[src/rtl/accum_differentiator.sv]
// First-difference recovery of accumulator input samples from a running-sum stream.
// Optional build macro DELTA_SAT_EN clamps out-of-range deltas instead of wrapping them.
module accum_differentiator #(
  parameter int IN_W       = 13,
  parameter int SUM_W      = 20,
  parameter int FRAME_LEN  = 11,
  parameter int FIFO_DEPTH = 2
) (
  input  logic             clk,
  input  logic             rst,
  input  logic             ce,
  input  logic             s_valid,
  input  logic [SUM_W-1:0] s_data,
  input  logic             s_first,
  output logic             s_ready,
  output logic             m_valid,
  output logic [IN_W-1:0]  m_data,
  output logic             m_last,
  input  logic             m_ready,
  output logic [1:0]       err,
  output logic [3:0]       sample_idx
);

  localparam int CW = $clog2(FIFO_DEPTH + 1);
  localparam int PW = (FIFO_DEPTH > 1) ? $clog2(FIFO_DEPTH) : 1;
  localparam logic [CW-1:0]    DEPTH_C  = CW'(FIFO_DEPTH);
  localparam logic [PW-1:0]    PTR_MAX  = PW'(FIFO_DEPTH - 1);
  localparam logic [3:0]       LAST_IDX = 4'(FRAME_LEN - 1);
  localparam logic [SUM_W-1:0] MAX_A    = SUM_W'((1 << IN_W) - 1);

  typedef enum logic {IDLE, RUN} state_t;

  state_t           state;
  logic [SUM_W-1:0] prev;
  logic [CW-1:0]    count;
  logic [PW-1:0]    wr_ptr;
  logic [PW-1:0]    rd_ptr;
  logic [IN_W-1:0]  mem_data [FIFO_DEPTH];
  logic             mem_last [FIFO_DEPTH];

  logic             accept;
  logic             pop;
  logic             do_push;
  logic [SUM_W:0]   prev_term;
  logic [SUM_W:0]   delta;
  logic             d_neg;
  logic             d_over;
  logic [IN_W-1:0]  push_data;
  logic [3:0]       next_idx;
  logic             sync_err;
  logic             range_err;

  function automatic logic [PW-1:0] ptr_inc(input logic [PW-1:0] p);
    return (p == PTR_MAX) ? '0 : p + 1'b1;
  endfunction

  assign s_ready = ce & (count < DEPTH_C) & ~rst;
  assign accept  = ce & s_valid & s_ready;
  assign m_valid = (count != '0);
  assign pop     = ce & m_valid & m_ready;
  assign m_data  = m_valid ? mem_data[rd_ptr] : '0;
  assign m_last  = m_valid ? mem_last[rd_ptr] : 1'b0;

  // Delta is formed one bit wider than the sum so a falling sum shows up as negative.
  always_comb begin
    prev_term = '0;
    if (state == RUN && !s_first)
      prev_term = {1'b0, prev};
    delta  = {1'b0, s_data} - prev_term;
    d_neg  = delta[SUM_W];
    d_over = ~d_neg & (delta[SUM_W-1:0] > MAX_A);
`ifdef DELTA_SAT_EN
    if (d_neg)
      push_data = '0;
    else if (d_over)
      push_data = MAX_A[IN_W-1:0];
    else
      push_data = delta[IN_W-1:0];
`else
    push_data = delta[IN_W-1:0];
`endif
    if (s_first)
      next_idx = '0;
    else if (sample_idx == LAST_IDX)
      next_idx = LAST_IDX;
    else
      next_idx = sample_idx + 1'b1;
    do_push   = accept & (s_first | (state == RUN));
    range_err = do_push & (d_neg | d_over);
    sync_err  = accept & (((state == IDLE) & ~s_first) |
                          ((state == RUN) & s_first & (sample_idx != LAST_IDX)) |
                          ((state == RUN) & ~s_first & (sample_idx == LAST_IDX)));
  end

  // Frame tracking, sticky error flags and the output FIFO share one register block.
  always_ff @(posedge clk) begin
    if (rst) begin
      state      <= IDLE;
      prev       <= '0;
      sample_idx <= '0;
      err        <= '0;
      count      <= '0;
      wr_ptr     <= '0;
      rd_ptr     <= '0;
    end else begin
      err <= err | {sync_err, range_err};
      if (do_push) begin
        mem_data[wr_ptr] <= push_data;
        mem_last[wr_ptr] <= (next_idx == LAST_IDX);
        wr_ptr           <= ptr_inc(wr_ptr);
        prev             <= s_data;
        sample_idx       <= next_idx;
        state            <= RUN;
      end
      if (pop)
        rd_ptr <= ptr_inc(rd_ptr);
      case ({do_push, pop})
        2'b10:   count <= count + 1'b1;
        2'b01:   count <= count - 1'b1;
        default: count <= count;
      endcase
    end
  end

endmodule
[config.mk]
export PLATFORM = ihp-sg13g2
export DESIGN_NAME = accum_differentiator
export DESIGN_NICKNAME = d
export VERILOG_FILES = /design/src/rtl/accum_differentiator.sv
export SDC_FILE = /design/constraint.sdc
export NUM_CORES = 1
export LEC_CHECK = 0
export ABC_CLOCK_PERIOD_IN_PS = 4700
export BUFFER_PORTS_ARGS = -buffer_cell sg13g2_buf_2
export CORE_MARGIN = 18
export CORE_UTILIZATION = 48
export DETAILED_ROUTE_END_ITERATION = 7
export PLACE_DENSITY = 0.75
export SKIP_LAST_GASP = 1
export SLEW_MARGIN = 20
export SYNTH_ARGS = -nofsm -noshare
export SYNTH_HDL_FRONTEND = slang
export SYNTH_SLANG_ARGS = --single-unit
[constraint.sdc]
create_clock -name clk -period 4.7 [get_ports clk]
set_input_delay 0.705 -clock clk [delete_from_list [all_inputs] [get_ports clk]]
set_output_delay 0.705 -clock clk [all_outputs]
set_load 0.03 [all_outputs]
==> metrics.md <==
| Metric | Value |
|---|---|
| First-pass GRT wire length | `about 22 mm` |
| Post-Syn Area | `approximately 7300 um^2` |
| Via count | `roughly 3700` |
| Post_cts resized | `0` |
| Peak VDD IR | `roughly 2.8 mV` |
| CP Capture Point | `err[0]$_SDFF_PP0_` |
| P_int | `around 1.1 mW` |
| Initial DRT Pass Iterations | `4` |
| Total Routing Usage GR | `7.51%` |
| Final Hold Viols | `0` |
| Fill cells | `between 800 and 900` |
| Place WS | `1.83 ns` |
| Hold Slack | `between 0.2 and 0.3 ns` |
| Crit path time final | `2.55 ns` |
| Drt wl/cell | `about 21 um` |
| RePlAce Congestion | `between 0.4 and 0.5` |
| Crit path launch | `s_first` |
| Routed Antenna Nets | `0` |
| Post-synth top area cell | `dfrbpq_1` |
| Die width | `~160 um` |
| Psw | `~0.23 mW` |
| Slew HR | `slightly above 80%` |
| Total core area | `roughly 15000 um^2` |
| Tcrit/Tclk final | `around 54%` |
| Port bufs | `47` |
| Most frequent cells in the layout | `nand2_1 (91), a21oi_1 (62), dfrbpq_1 (60), tiehi (60), buf_2 (47)` |
| Commonest non-fill, non-tap cell in the layout | `nand2_1` |
| Max-fanout violation count | `1` |
| Worst R2R Path Depth | `14` |
| H-tree Lvls | `4` |
| PwrDens | `approximately 150 nW/um^2` |
| Fmax | `392 MHz` |
| Net count, final | `~660` |
| Syn avg cell area | `approximately 14 um^2` |
| Leak | `434 nW` |
| Area contributors post-synth | `dfrbpq_1 (40%), nand2_1 (9.0%), a21oi_1 (7.7%)` |
| Post-synth top flop | `dfrbpq_1` |
| Max clock buf depth | `2` |
| Chip height | `160 um` |
| Setup-failing EPs final | `0` |
| Seq pwr share | `between 50% and 60%` |
| Cts-stage hold buffer count | `0` |
| Final WS setup | `2.15 ns` |
| Worst-Margin Slew | `between 0.4 and 0.5 ns` |
| Vias per cell | `around 5.7` |
| I/O Pins | `48` |
| Hpwl dp | `10.6 mm` |
| Largest net degree at the start of global routing | `17` |
| CTS tree | `built` |
| Well Taps | `0` |
| Post-Route WL | `13.5 mm` |
| Switching Share | `about 18%` |
| Pins Over Slew Limit | `0` |
| Clk Latency, worst-skew pair | `between 0.3 and 0.4 ns` |
| Worst Path Required | `roughly 4.9 ns` |
| Reg clk slew, reported paths | `~0.03 ns` |
| Clock net sink count | `60` |
| Initial antenna violation count | `0` |
| Power Total | `1.28 mW` |
| Placed Cells | `approximately 620` |
| P&R area growth vs syn | `15.3%` |
| Diodes inserted | `0` |
| Total of max-cap violations | `0` |
| Root Buffer | `buf_4` |
| Worst Hold Class | `flip-flop to flip-flop` |
| RSZ-0062 raised after global routing | `false` |
| Post-synthesis sequential area ratio | `about two fifths` |
| CP Class | `primary input to flip-flop` |
| Std-Cell Rows | `32` |
| Clk_skew | `0.00337 ns` |
| Die area | `about 25000 um^2` |
| Crit path launch type | `primary input` |
| Clk network pwr share | `31.9%` |
| Synth cell types | `34` |
| Initial core utilization | `between 40% and 50%` |
| Reg-to-reg startpoint | `state$_SDFFE_PP0P_` |
| Total grt overflow | `0` |
| Kind of end point of the critical path | `flip-flop` |
| Initial drt markers | `234` |
| Num CTS Buffers | `17` |
| CP arrival | `2.74 ns` |
| DRC Markers | `0` |
| Ratio of cells with drive above 1 in the final layout | `between 10% and 20%` |
| Vias in the first global route | `between 3000 and 4000` |
| Synth Warn # | `1` |
| Status | `finished with violations` |
| Post-Syn Instances | `between 500 and 600` |
| Failing checks | `fanout limit` |
| Area fraction of the dominant cell type after synthesis | `around two fifths` |
| Final setup TNS | `0 ns` |
| Non-filler instance count after layout | `640` |
| CP Max Fanout | `8` |
| Worst R2R End | `err[0]$_SDFF_PP0_` |
| Comb pwr share | `between 8 and 9%` |
| Buffer count from post-CTS setup fixing | `0` |
| #FFs+latches synth | `60` |
| R2r setup slk | `approximately 2.3 ns` |
-- flip-flops by register name (all words and copies together) (netlist names), named ones only --
name and count:
mem_data 26, prev 20, sample_idx 4, count 2
err 2, mem_last 2, rd_ptr 1, state 1
wr_ptr 1
-- how the worst min path moves through the flow --
stage / startpoint / end / cells past startpoint
floorplan: mem_data[1][1]$_DFFE_PP_ / mem_data[1][1]$_DFFE_PP_ / 2
global placement: mem_data[1][7]$_DFFE_PP_ / mem_data[1][7]$_DFFE_PP_ / 2
detailed placement: mem_data[1][7]$_DFFE_PP_ / mem_data[1][7]$_DFFE_PP_ / 2
CTS: mem_data[1][2]$_DFFE_PP_ / mem_data[1][2]$_DFFE_PP_ / 2
global route: mem_data[1][2]$_DFFE_PP_ / mem_data[1][2]$_DFFE_PP_ / 2
finish: err[1]$_SDFF_PP0_ / err[1]$_SDFF_PP0_ / 2
-- worst max-delay path: stages --
cell and delay [ns]:
buf_2 0.07, nor2b_2 0.07, buf_1 0.16, buf_1 0.18, o21ai_1 0.07, a221oi_1 0.16
a221oi_1 0.09, nand3b_1 0.27, a221oi_1 0.22, or3_1 0.18, nand3_1 0.14, a21oi_1 0.13
or3_1 0.12, a22oi_1 0.05, a221oi_1 0.13
-- area by class of cell --
class	count	area [um^2]	share of cell area [%]
Timing Repair Buffer	76	637	7.54
Multi-Input combinational cell	397	3880	45.9
Tie cell	60	435	5.16
Sequential cell	60	2940	34.8
Clock buffer	17	392	4.64
Clock inverter	4	21.8	0.258
Inverter	26	142	1.68
-- through the flow --
step	instance area (um^2)	util, %
final	8440	56.8
after global routing	8440	56.8
after CTS	8440	56.8
after detailed placement	8030	54.0
after global placement	8030	54.0
after floorplan	7750	-
-- cells in the mapped netlist (8+ instances only) --
cell type,count
inv_1,26
dfrbpq_1,60
a21oi_1,62
xnor2_1,33
nand2_1,91
mux2_1,14
nor3_1,10
nor2_1,40
o21ai_1,41
nor2b_1,12
a221oi_1,11
a22oi_1,8
buf_1,38
nand2b_1,30
-- kinds of logic (layout without fill, tap and decap cells) --
kind of cell    Yosys count  after routing  share of synthesized area, %
simple gates            222            222                          25.6
xor+xnor                 36             36                          7.14
mux                      14             14                          3.47
compound gates          125            125                          16.7
other cells               1             60                        0.0991
buf+inv                  70            123                          6.84
flops                    60             60                          40.1
-- metal layers --
layer	wire, um	track usage (%)
Metal5	0	0
Metal4	448	0
Metal3	5890	11.6
Metal2	7200	19.4
-- power groups by stage --
stage | registers (mW) | clock network, mW | logic (mW)
after detailed placement | 0.772 | 0 | 0.109
after CTS | 0.765 | 0.419 | 0.110
final | 0.765 | 0.410 | 0.110
after global routing | 0.768 | 0.444 | 0.124
after floorplan | 0.766 | 0 | 0.0823
after global placement | 0.770 | 0 | 0.106
(Power assumes the default switching activity.)
